[config.mk]
export PLATFORM = asap7
export DESIGN_NAME = vend_ctrl
export DESIGN_NICKNAME = d
export VERILOG_FILES = /design/src/rtl/vend_pkg.sv /design/src/rtl/vend_coin_decode.sv /design/src/rtl/vend_ctrl.sv
export SDC_FILE = /design/constraint.sdc
export NUM_CORES = 1
export LEC_CHECK = 0
export BUFFER_PORTS_ARGS = -buffer_cell BUFx2_ASAP7_75t_R
export CORE_UTILIZATION = 55
export CORNER = TC
export DETAILED_ROUTE_END_ITERATION = 7
export HOLD_SLACK_MARGIN = 5.0
export PLACE_DENSITY = 0.78
export SLEW_MARGIN = 10
export SYNTH_ARGS = -nofsm -noshare
export SYNTH_HDL_FRONTEND = slang
export SYNTH_SLANG_ARGS = --single-unit
[constraint.sdc]
# times in ps, capacitances in fF
create_clock -name clk -period 640 [get_ports clk]
set_input_delay 32 -clock clk [delete_from_list [all_inputs] [get_ports clk]]
set_output_delay 32 -clock clk [all_outputs]
set_load 5 [all_outputs]
[src/rtl/vend_pkg.sv]
// Shared definitions for the vending controller: FSM state codes, coin codes
// and the coin-to-credit-unit mapping.
package vend_pkg;

  typedef enum logic [1:0] {
    ST_IDLE     = 2'd0,
    ST_COLLECT  = 2'd1,
    ST_DISPENSE = 2'd2,
    ST_CHANGE   = 2'd3
  } state_t;

  localparam logic [1:0] COIN_5C  = 2'd0;
  localparam logic [1:0] COIN_10C = 2'd1;
  localparam logic [1:0] COIN_20C = 2'd2;
  localparam logic [1:0] COIN_BAD = 2'd3;

  localparam int unsigned COIN_VAL_W = 3;

  // Credit units carried by a coin; an invalid coin is worth nothing.
  function automatic logic [COIN_VAL_W-1:0] coin_units(input logic [1:0] ct);
    case (ct)
      COIN_5C:  return 3'd1;
      COIN_10C: return 3'd2;
      COIN_20C: return 3'd4;
      default:  return 3'd0;
    endcase
  endfunction

endpackage

[src/rtl/vend_coin_decode.sv]
// Combinational coin decoder: unit value plus an invalid-coin flag.
module vend_coin_decode
  import vend_pkg::*;
(
  input  logic [1:0]            coin_type,
  output logic [COIN_VAL_W-1:0] coin_value,
  output logic                  coin_invalid
);

  assign coin_value   = coin_units(coin_type);
  assign coin_invalid = (coin_type == COIN_BAD);

endmodule

[src/rtl/vend_ctrl.sv]
// Vending controller: collects coins, dispenses one product when the price is
// covered, then refunds remaining credit one unit per cycle.
module vend_ctrl
  import vend_pkg::*;
#(
  parameter int unsigned PRICE      = 5,
  parameter int unsigned MAX_CREDIT = 15,
  parameter int unsigned CREDIT_W   = 8,
  parameter int unsigned CNT_W      = 16
) (
  input  logic                clk,
  input  logic                reset,
  input  logic                ena,
  input  logic                coin_valid,
  input  logic [1:0]          coin_type,
  input  logic                cancel,
  output logic [CREDIT_W-1:0] credit,
  output logic [1:0]          state,
  output logic                dispense,
  output logic                change_pulse,
  output logic                coin_reject,
  output logic                busy,
  output logic [CNT_W-1:0]    sold_count
);

  localparam int unsigned SUM_W = CREDIT_W + 1;

  if ((64'(MAX_CREDIT) >= (64'd1 << CREDIT_W)) || (PRICE < 1)) begin : g_param_check
    $error("vend_ctrl: MAX_CREDIT must fit in CREDIT_W bits and PRICE must be >= 1");
  end

  state_t                state_q, state_d;
  logic [CREDIT_W-1:0]   credit_q, credit_d;
  logic [CNT_W-1:0]      sold_q, sold_d;
  logic                  disp_q, disp_d;
  logic                  chg_q, chg_d;
  logic                  rej_q, rej_d;
  logic                  busy_q, busy_d;

  logic [COIN_VAL_W-1:0] coin_value;
  logic                  coin_invalid;
  logic [SUM_W-1:0]      coin_sum;
  logic                  in_service;
  logic                  coin_rej_c;
  logic                  coin_acc_c;
  logic                  have_price_c;

  vend_coin_decode u_coin_decode (
    .coin_type    (coin_type),
    .coin_value   (coin_value),
    .coin_invalid (coin_invalid)
  );

  // Coin acceptance: no coins while serving, none alongside cancel, none past the cap.
  assign coin_sum     = SUM_W'(credit_q) + SUM_W'(coin_value);
  assign in_service   = (state_q == ST_DISPENSE) || (state_q == ST_CHANGE);
  assign coin_rej_c   = coin_valid &&
                        (coin_invalid || in_service || cancel || (coin_sum > SUM_W'(MAX_CREDIT)));
  assign coin_acc_c   = coin_valid && !coin_rej_c;
  assign have_price_c = (credit_q >= CREDIT_W'(PRICE));

  // State register.
  always_ff @(posedge clk or posedge reset) begin
    if (reset) begin
      state_q <= ST_IDLE;
    end else if (ena) begin
      state_q <= state_d;
    end
  end

  // Next-state logic; cancel outranks a pending dispense in COLLECT.
  always_comb begin
    state_d = state_q;
    unique case (state_q)
      ST_IDLE: begin
        if (coin_acc_c) state_d = ST_COLLECT;
      end
      ST_COLLECT: begin
        if (cancel && (credit_q != '0)) state_d = ST_CHANGE;
        else if (coin_acc_c)            state_d = ST_COLLECT;
        else if (have_price_c)          state_d = ST_DISPENSE;
      end
      ST_DISPENSE: begin
        state_d = (credit_q > CREDIT_W'(PRICE)) ? ST_CHANGE : ST_IDLE;
      end
      ST_CHANGE: begin
        if (credit_q <= CREDIT_W'(1)) state_d = ST_IDLE;
      end
      default: state_d = ST_IDLE;
    endcase
  end

  // Datapath and pulse next values.
  always_comb begin
    credit_d = credit_q;
    sold_d   = sold_q;
    disp_d   = 1'b0;
    chg_d    = 1'b0;
    rej_d    = coin_rej_c;
    unique case (state_q)
      ST_DISPENSE: begin
        disp_d   = 1'b1;
        credit_d = credit_q - CREDIT_W'(PRICE);
        sold_d   = sold_q + CNT_W'(1);
      end
      ST_CHANGE: begin
        if (credit_q != '0) begin
          chg_d    = 1'b1;
          credit_d = credit_q - CREDIT_W'(1);
        end
      end
      default: begin
        if (coin_acc_c) credit_d = coin_sum[CREDIT_W-1:0];
      end
    endcase
    busy_d = (state_d == ST_DISPENSE) || (state_d == ST_CHANGE);
  end

  always_ff @(posedge clk or posedge reset) begin
    if (reset) begin
      credit_q <= '0;
      sold_q   <= '0;
      disp_q   <= 1'b0;
      chg_q    <= 1'b0;
      rej_q    <= 1'b0;
      busy_q   <= 1'b0;
    end else if (ena) begin
      credit_q <= credit_d;
      sold_q   <= sold_d;
      disp_q   <= disp_d;
      chg_q    <= chg_d;
      rej_q    <= rej_d;
      busy_q   <= busy_d;
    end
  end

  // Held pulses are masked while stalled so each shows exactly once after ena returns.
  assign dispense     = disp_q && ena;
  assign change_pulse = chg_q && ena;
  assign coin_reject  = rej_q && ena;
  assign credit       = credit_q;
  assign state        = state_q;
  assign busy         = busy_q;
  assign sold_count   = sold_q;

endmodule

# Yosys cells after proc, flatten, opt, wreduce, memory -nomap -nowiden
# Index checks and enable logic that the tools add are counted.
# W data, S select, Z words.
op_classes:
  n_reduce_logical: 18
  n_eq_ne: 9
  addsub: 4
  magnitude_cmp: 4
  mux: 14
ops:
  columns: ["op", "count"]
  rows:
  - ["$add A16 B1 Y16 const B", 1]
  - ["$mux W8", 2]
  - ["$pmux W8 S2", 1]
  - ["$eq A2 B2 Y1 const B", 6]
  - ["$mux W2", 6]
  - ["$add A8 B3 Y9", 1]
  - ["$gt A9 B4 Y1 const B", 1]
  - ["$pmux W3 S3", 1]
  - ["$ge A8 B3 Y1 const B", 1]
  - ["$gt A8 B3 Y1 const B", 1]
  - ["$le A8 B1 Y1 const B", 1]
  - ["$pmux W2 S4", 1]
  - ["$reduce_bool A8 Y1", 1]
  - ["$sub A8 B1 Y8 const B", 1]
  - ["$sub A8 B3 Y8 const B", 1]
  - ["$logic_and A1 B1 Y1", 6]
  - ["$logic_or A1 B1 Y1", 5]
  - ["$eq A2 B1 Y1 const B", 2]
  - ["$logic_not A2 Y1", 2]
  - ["$mux W1", 3]
  - ["$reduce_and A3 Y1", 1]
  - ["$reduce_bool A3 Y1", 1]
  - ["$ne A2 B1 Y1 const B", 1]
  - ["$reduce_and A2 Y1", 1]
  - ["$logic_not A1 Y1", 1]
word_totals:
  elab_cells: 56
  ff_bits: 30

# Depth between registers and ports, before layout
# Gate-level depths: netlist of run 1.
logic_depth:
  word_depth: 13
  ltp_mapped: 8

# Cells and area by module
# A second synthesis of run 1 with hierarchy kept.
hier_totals:
  cells_unflattened: 180
  hier_area_um2: 25.282
by_module_without_submodules:
  columns: ["module", "area_per_inst_um2", "n_inst", "cells_each"]
  rows:
  - ["vend_ctrl", 24.815, 1, 175]
  - ["vend_coin_decode", 0.467, 1, 5]

# Worst setup path before layout of run 1
# Ideal clock, no wire load.
synth_path:
  path_type: "register -> register"
  start: "reg state_q[0] (netlist: state[0])"
  end: "reg sold_q[15] (netlist: sold_count[15])"
  period_less_slack_ps: 310.8
  required_time_ps: 612.0
  stages_incl_launch_ff: 8
  path_slack_ps: 329.2
  t_arrival_ps: 282.8
  path_cell_list: "DFFASRHQNx1 -> BUFx12f -> INVx6 -> OR5x1 -> OR4x1 -> BUFx3 -> OR5x1 -> XNOR2x1"
synth_via:
  elab_chain_len: 2
synth_rtl:
  columns: ["element", "line_no", "rtl"]
  rows:
  - ["from (decl)", "vend_ctrl.sv:32", "state_t state_q, state_d;"]
  - ["from (signal assigned)", "vend_ctrl.sv:67", "state_q <= state_d;"]
  - ["$eq A2 B2 Y1", "vend_ctrl.sv:100", "unique case (state_q)"]
  - ["$reduce_and A2 Y1 (no source line)", null, null]
  - ["to (signal assigned)", "vend_ctrl.sv:129", "sold_q <= sold_d;"]
  - ["to (decl)", "vend_ctrl.sv:34", "logic [CNT_W-1:0] sold_q, sold_d;"]
# Every way passes these cells.
# A chain may end at the register's enable or synchronous reset.

==> flow_summary.json, run 1 <==
{
  "first_pass_grt_wire_length_um": 797,
  "maxCapViolCount": 0,
  "remaining_drc_errors": 0,
  "fillers": 279,
  "final_min_period_over_clock_period_pct": 62.0,
  "placementRows": 26,
  "share_of_flip_flops_with_an_asynchronous_set_or_reset_after_synthesis_pct": 100,
  "holdCritPathClass": "input port to register",
  "synthesis.area_um2": 27.9,
  "post_cts.repair.setup_buffers": 0,
  "worstSetupEndpointType": "register",
  "ys.flop_type": "DFFASRHQNx1_ASAP7_75t_R",
  "timing.final.crit_period_ps": 397,
  "initial_utilization_pct": 56.2,
  "cts_resized": 0,
  "antenna_cells": 0,
  "pwr_density_cell_nw_per_um2": 9310,
  "grt_most_used_layer": "M2",
  "globalRouteOverflowTotal": 0,
  "cts.sinks": 29,
  "first_global_vias": 1782,
  "place.detailed.hpwl_um": 372,
  "setup_viols_final": 0,
  "fin_tns_setup_ps": 0,
  "post_synth.cell_area_avg_um2": 0.142,
  "r2r_slack_ps": 243,
  "clock_tree_from_tritoncts": "built",
  "finClkSkew_ps": 5.01,
  "hold_ws_ps": 13.6,
  "sequential_cell_area_um2": 11.0,
  "run_status": "finished clean",
  "tightestPinTransition_ps": 249,
  "detail_route.vias_per_cell": 6.17,
  "cts-buffers-inserted": 5,
  "routabilityCongestion": 0.548,
  "clock_tree.root_cell": "BUFx2_ASAP7_75t_R",
  "ys_seq_area_share_pct": 39.4,
  "core_area_um2": 49.7,
  "drt_first_iter_violations": 29,
  "rsz0062_at_grt": "no",
  "timing.critical_path.fanout_max": 20,
  "ios": 37,
  "design.die.area_um2": 83.2,
  "grt.m2_usage_pct": 16.1,
  "max-vdd-ir-drop_mv": 1.76,
  "globalRouteTotalUtil_pct": 7.29,
  "maxSlewViolCount": 0,
  "floorplan.die.height_um": 9.12,
  "worst_skew_pair.late_latency_ps": 52,
  "cp_data_arrival_time_ps": 431,
  "setup.worst_path.start_class": "register",
  "worst_max_slew_margin_expressed_relative_to_the_limit_pct": 22.1,
  "path_cells": "INVx1 -> OR2x2 -> OR5x1 -> AO21x1 -> AOI21x1",
  "cp_slowest_stage_delay_ps": 127,
  "postSynthCellCount": 197,
  "cts_max_path_buffers": 2,
  "critical-path-slowest-cell": "DFFASRHQNx1_ASAP7_75t_R",
  "finalNetCount": 263,
  "area_growth_syn_to_layout_pct": 17.6,
  "synth_cell_type_count": 35,
  "synth_warnings": 1,
  "cts_htree_levels": 2,
  "dp_cells": 300,
  "timing_hold_violations_final": 0,
  "via_count": 1900,
  "drt_pre_antenna_iters": 3,
  "clk_transition_reported_paths_ps": 30,
  "die_x_um": 9.12,
  "postSynthRegisterBits": 29,
  "grt_start_max_net_pins": 30,
  "leakage_nw": 21.3,
  "port-buffer-count": 36,
  "fmax_ghz": 2.52,
  "setup.worst_path.class": "register to register",
  "wl_um": 479,
  "drive_above_1_share_pct": 36.7,
  "grt_util_m3_pct": 13.9,
  "route.antenna.remaining_nets": 0,
  "layout.cells.non_filler": 308,
  "multi_input_area_um2": 14.0,
  "holdBufCountCts": 0,
  "routedWlPerCell_um": 1.56,
  "grt_use_m4_pct": 2.20,
  "crit_required_ps": 674
}
## worst max-delay path: cells and delay by family (launching register included)
family                 cells  cell delay, ps
AOI/OAI and AO/OA          2              56
and+or+nand+nor            2             115
DFF                        1             127
buffers and inverters      1              79
## synthesized netlist by cell type (4+ instances only)
master	n	area [um^2]
AND2x2_ASAP7_75t_R	10	0.875
AO21x1_ASAP7_75t_R	11	0.962
OR4x1_ASAP7_75t_R	8	0.816
BUFx2_ASAP7_75t_R	11	0.802
XNOR2x2_ASAP7_75t_R	17	2.73
OR5x1_ASAP7_75t_R	7	0.816
AND3x1_ASAP7_75t_R	9	0.787
DFFASRHQNx1_ASAP7_75t_R	29	11.0
AOI211x1_ASAP7_75t_R	4	0.700
OR2x2_ASAP7_75t_R	5	0.437
OAI21x1_ASAP7_75t_R	5	0.583
NAND2x1_ASAP7_75t_R	8	0.700
INVx1_ASAP7_75t_R	34	1.49
AO211x2_ASAP7_75t_R	4	0.933
## per-layer routing
| layer | routed length (um) | vias to the layer above |
|---|---|---|
| M1 | - | 736 |
| M2 | 182 | 1027 |
| M3 | 232 | 108 |
| M4 | 38 | 29 |
| M5 | 25 | 0 |
| M6 | 0 | 0 |
| M7 | 0 | - |
## cell families (layout without fill, tap and decap cells)
family                     Yosys count  in the layout  share of synthesized area, %
and+or+nand+nor                     56             56                          18.9
buffers and inverters               50             81                          10.3
AOI/OAI and AO/OA                   38             38                          17.9
DFF                                 29             29                          39.4
xor gates and xnor gates            21             21                          12.2
adders and majority gates            2              2                          1.20
other                                1             29                         0.157
## report_power, final
group	switching, W	total [W]	internal (W)
combinational	0.0000828	0.000159	0.0000762
clock	0.0000198	0.0000343	0.0000145
sequential	0.0000364	0.000112	0.0000761
## cell usage in the layout (no fill, tap or decap), types with 5 or more instances in the layout
master and instances:
OAI21x1_ASAP7_75t_R 5, AO21x1_ASAP7_75t_R 11, INVx1_ASAP7_75t_R 34, BUFx2_ASAP7_75t_R 41, OR5x1_ASAP7_75t_R 7, NAND2x1_ASAP7_75t_R 8
AND2x2_ASAP7_75t_R 10, XNOR2x2_ASAP7_75t_R 17, OR2x2_ASAP7_75t_R 5, DFFASRHQNx1_ASAP7_75t_R 29, OR4x1_ASAP7_75t_R 8, AND3x1_ASAP7_75t_R 9
TIEHIx1_ASAP7_75t_R 29
## flip-flops by register name (all words and copies together) (netlist names)
signal      cells
sold_count     16
credit          8
busy            1
chg_q           1
disp_q          1
rej_q           1
state           1
## final timing paths
check / endpoint / startpoint / cells past startpoint
worst max-delay path: credit[3]$_DFFE_PP0P_ / busy$_DFFE_PP0P_ / 5
worst min-delay path: rej_q$_DFFE_PP0P_ / coin_valid / 3
min in group asynchronous: sold_count[11]$_DFFE_PP0P_ / reset / 2
worst max register to register: credit[3]$_DFFE_PP0P_ / busy$_DFFE_PP0P_ / 5
max in group asynchronous: credit[3]$_DFFE_PP0P_ / reset / 2
worst min register to register: sold_count[15]$_DFFE_PP0P_ / sold_count[15]$_DFFE_PP0P_ / 2
## metrics by stage
stage | worst slack [ps] | total power [W] | utilization [%] | instance area [um^2]
floorplan | 329 | 0.000251 | - | 29.1
global placement | 249 | 0.000272 | 64.7 | 32.1
detailed placement | 244 | 0.000273 | 64.7 | 32.1
CTS | 246 | 0.000307 | 66.1 | 32.8
global route | 232 | 0.000317 | 66.1 | 32.8
finish | 243 | 0.000306 | 66.1 | 32.8
## final cells by class
class,instances,area share (%)
Clock buffer,6,1.64
Clock inverter,2,0.488
Inverter,37,5.24
Multi-Input combinational cell,117,42.7
Sequential cell,29,33.5
Tap cell,52,4.62
Tie cell,29,3.86
Timing Repair Buffer,36,7.99
Note: power is estimated with default switching activity, not from simulation.
==> run 2: changes to the inputs <==
Settings changed: CORE_UTILIZATION 55 to 51, PLACE_DENSITY 0.78 to 0.77.
Clock period 640 ps to 360 ps, I/O delays scaled along.
==> flow_summary.json, run 2 (same netlist as run 1, synthesis figures left out) <==
{
  "run_status": "finished clean",
  "largest_reg_flops": 16,
  "timing_hold_violations_final": 0,
  "first_pass_grt_wire_length_um": 808,
  "globalRouteOverflowTotal": 0,
  "r2r_slack_ps": 48,
  "hold_ws_ps": 14.0,
  "drive_above_1_share_pct": 38.2,
  "rr_endpoint": "credit[7]$_DFFE_PP0P_",
  "fmax_ghz": 3.20,
  "core_area_um2": 53.5,
  "setup.worst_path.class": "register to register",
  "dp_cells": 307,
  "maxCapViolCount": 0,
  "drt_first_iter_violations": 58,
  "maxSlewViolCount": 0,
  "pwr_density_cell_nw_per_um2": 16500,
  "finalNetCount": 270,
  "initial_utilization_pct": 52.2,
  "wl_um": 485,
  "timing.final.crit_period_ps": 312,
  "r2r_cells": 5,
  "worst_skew_pair.late_latency_ps": 50,
  "fin_tns_setup_ps": 0,
  "worst_setup_slack_final_ps": 47.6,
  "drt_pre_antenna_iters": 3,
  "post_cts.repair.setup_buffers": 0,
  "port-buffer-count": 36,
  "detail_route.vias_per_cell": 6.17,
  "cts_max_path_buffers": 2,
  "floorplan.die.height_um": 9.40,
  "placementRows": 27,
  "antenna_cells": 0,
  "clk_transition_reported_paths_ps": 29,
  "leakage_nw": 22.2,
  "most-common-layout-cells": "BUFx2_ASAP7_75t_R (43), INVx1_ASAP7_75t_R (34), DFFASRHQNx1_ASAP7_75t_R (29), TIEHIx1_ASAP7_75t_R (29), XNOR2x2_ASAP7_75t_R (17)",
  "min-delay-start": "cancel",
  "clock_tree_from_tritoncts": "built",
  "cts-buffers-inserted": 5,
  "finalPower_w": 0.000551,
  "holdBufCountCts": 2,
  "first_global_vias": 1828,
  "max-vdd-ir-drop_mv": 2.90,
  "holdCritPathClass": "input port to register",
  "cp_data_arrival_time_ps": 344,
  "cts.sinks": 29,
  "finClkSkew_ps": 4.83,
  "place.detailed.hpwl_um": 373,
  "launch_point_of_the_worst_reg_to_reg_path": "credit[2]$_DFFE_PP0P_",
  "layout.cells.non_filler": 316,
  "tightestPinTransition_ps": 247,
  "die_x_um": 9.40,
  "setup.worst_path.start_class": "register",
  "clock_tree.root_cell": "BUFx2_ASAP7_75t_R",
  "route.antenna.remaining_nets": 0,
  "via_count": 1950,
  "most_common_cell_after_layout_fill_and_taps_aside": "BUFx2_ASAP7_75t_R",
  "area_growth_syn_to_layout_pct": 19.7,
  "worst_max_slew_margin_expressed_relative_to_the_limit_pct": 22.9,
  "rsz0062_at_grt": "no",
  "routedWlPerCell_um": 1.53,
  "final_min_period_over_clock_period_pct": 86.8,
  "design.die.area_um2": 88.3,
  "ios": 37,
  "timing.critical_path.fanout_max": 7,
  "setup_viols_final": 0,
  "crit_required_ps": 392,
  "worstSetupEndpointType": "register",
  "remaining_drc_errors": 0,
  "holdPathStages": 4,
  "globalRouteTotalUtil_pct": 7.16,
  "cts_htree_levels": 2,
  "routabilityCongestion": 0.513,
  "hold_end": "state[0]$_DFFE_PP0P_",
  "placement.setup.worst_slack_ps": 53.6,
  "grt_start_max_net_pins": 30,
  "cts_resized": 0
}
## run 2: changes by cell type in the layout (fill, tap and decap cells not counted)
cell and change:
BUFx3_ASAP7_75t_R +5, INVx4_ASAP7_75t_R -1, BUFx2_ASAP7_75t_R +2, BUFx8_ASAP7_75t_R -1, BUFx10_ASAP7_75t_R +1
## run 2: final cells by class
| type | count | area, um^2 |
|---|---|---|
| Timing Repair Buffer | 43 | 3.21 |
| Inverter | 37 | 1.72 |
| Sequential cell | 29 | 11.0 |
| Tap cell | 54 | 1.57 |
| Fill cell | 311 | 20.1 |
| Tie cell | 29 | 1.27 |
| Clock buffer | 6 | 0.569 |
| Clock inverter | 1 | 0.0729 |
| Multi-Input combinational cell | 117 | 14.0 |
## run 2: critical path: stages (launching register included)
cell and delay [ps]:
DFFASRHQNx1_ASAP7_75t_R 86, INVx1_ASAP7_75t_R 36, OR5x1_ASAP7_75t_R 61, OAI21x1_ASAP7_75t_R 43, AO21x1_ASAP7_75t_R 36, AO211x2_ASAP7_75t_R 31
## run 2: how the worst max path moves through the flow
stage                          startpoint                    endpoint  slack [ps]  cells past startpoint
global placement     state[0]$_DFFE_PP0P_  sold_count[15]$_DFFE_PP0P_          60                      5
detailed placement   state[0]$_DFFE_PP0P_  sold_count[15]$_DFFE_PP0P_          54                      5
CTS                  state[0]$_DFFE_PP0P_  sold_count[15]$_DFFE_PP0P_          52                      5
global route         state[0]$_DFFE_PP0P_  sold_count[15]$_DFFE_PP0P_          44                      5
floorplan            state[0]$_DFFE_PP0P_  sold_count[15]$_DFFE_PP0P_          49                      7
finish              credit[2]$_DFFE_PP0P_       credit[7]$_DFFE_PP0P_          48                      5
## run 2: per-layer routing
layer	global-route usage [%]	vias to the layer above	wire, um
M1	-	748	-
M2	15.9	1071	184
M3	13.7	95	236
M4	2.24	34	35
M5	3.36	2	27
M6	0	0	0
M7	0	-	0
## run 2: through the flow
stage	utilization (%)	cell area, um^2
floorplan	-	29.1
global route	62.4	33.4
detailed placement	60.9	32.6
global placement	60.9	32.6
finish	62.4	33.4
CTS	62.4	33.4
## run 2: report_power, final
part | internal (W) | switching [W] | total [W]
clock | 0.0000269 | 0.0000328 | 0.0000597
sequential | 0.000135 | 0.0000494 | 0.000185
combinational | 0.000141 | 0.000165 | 0.000306
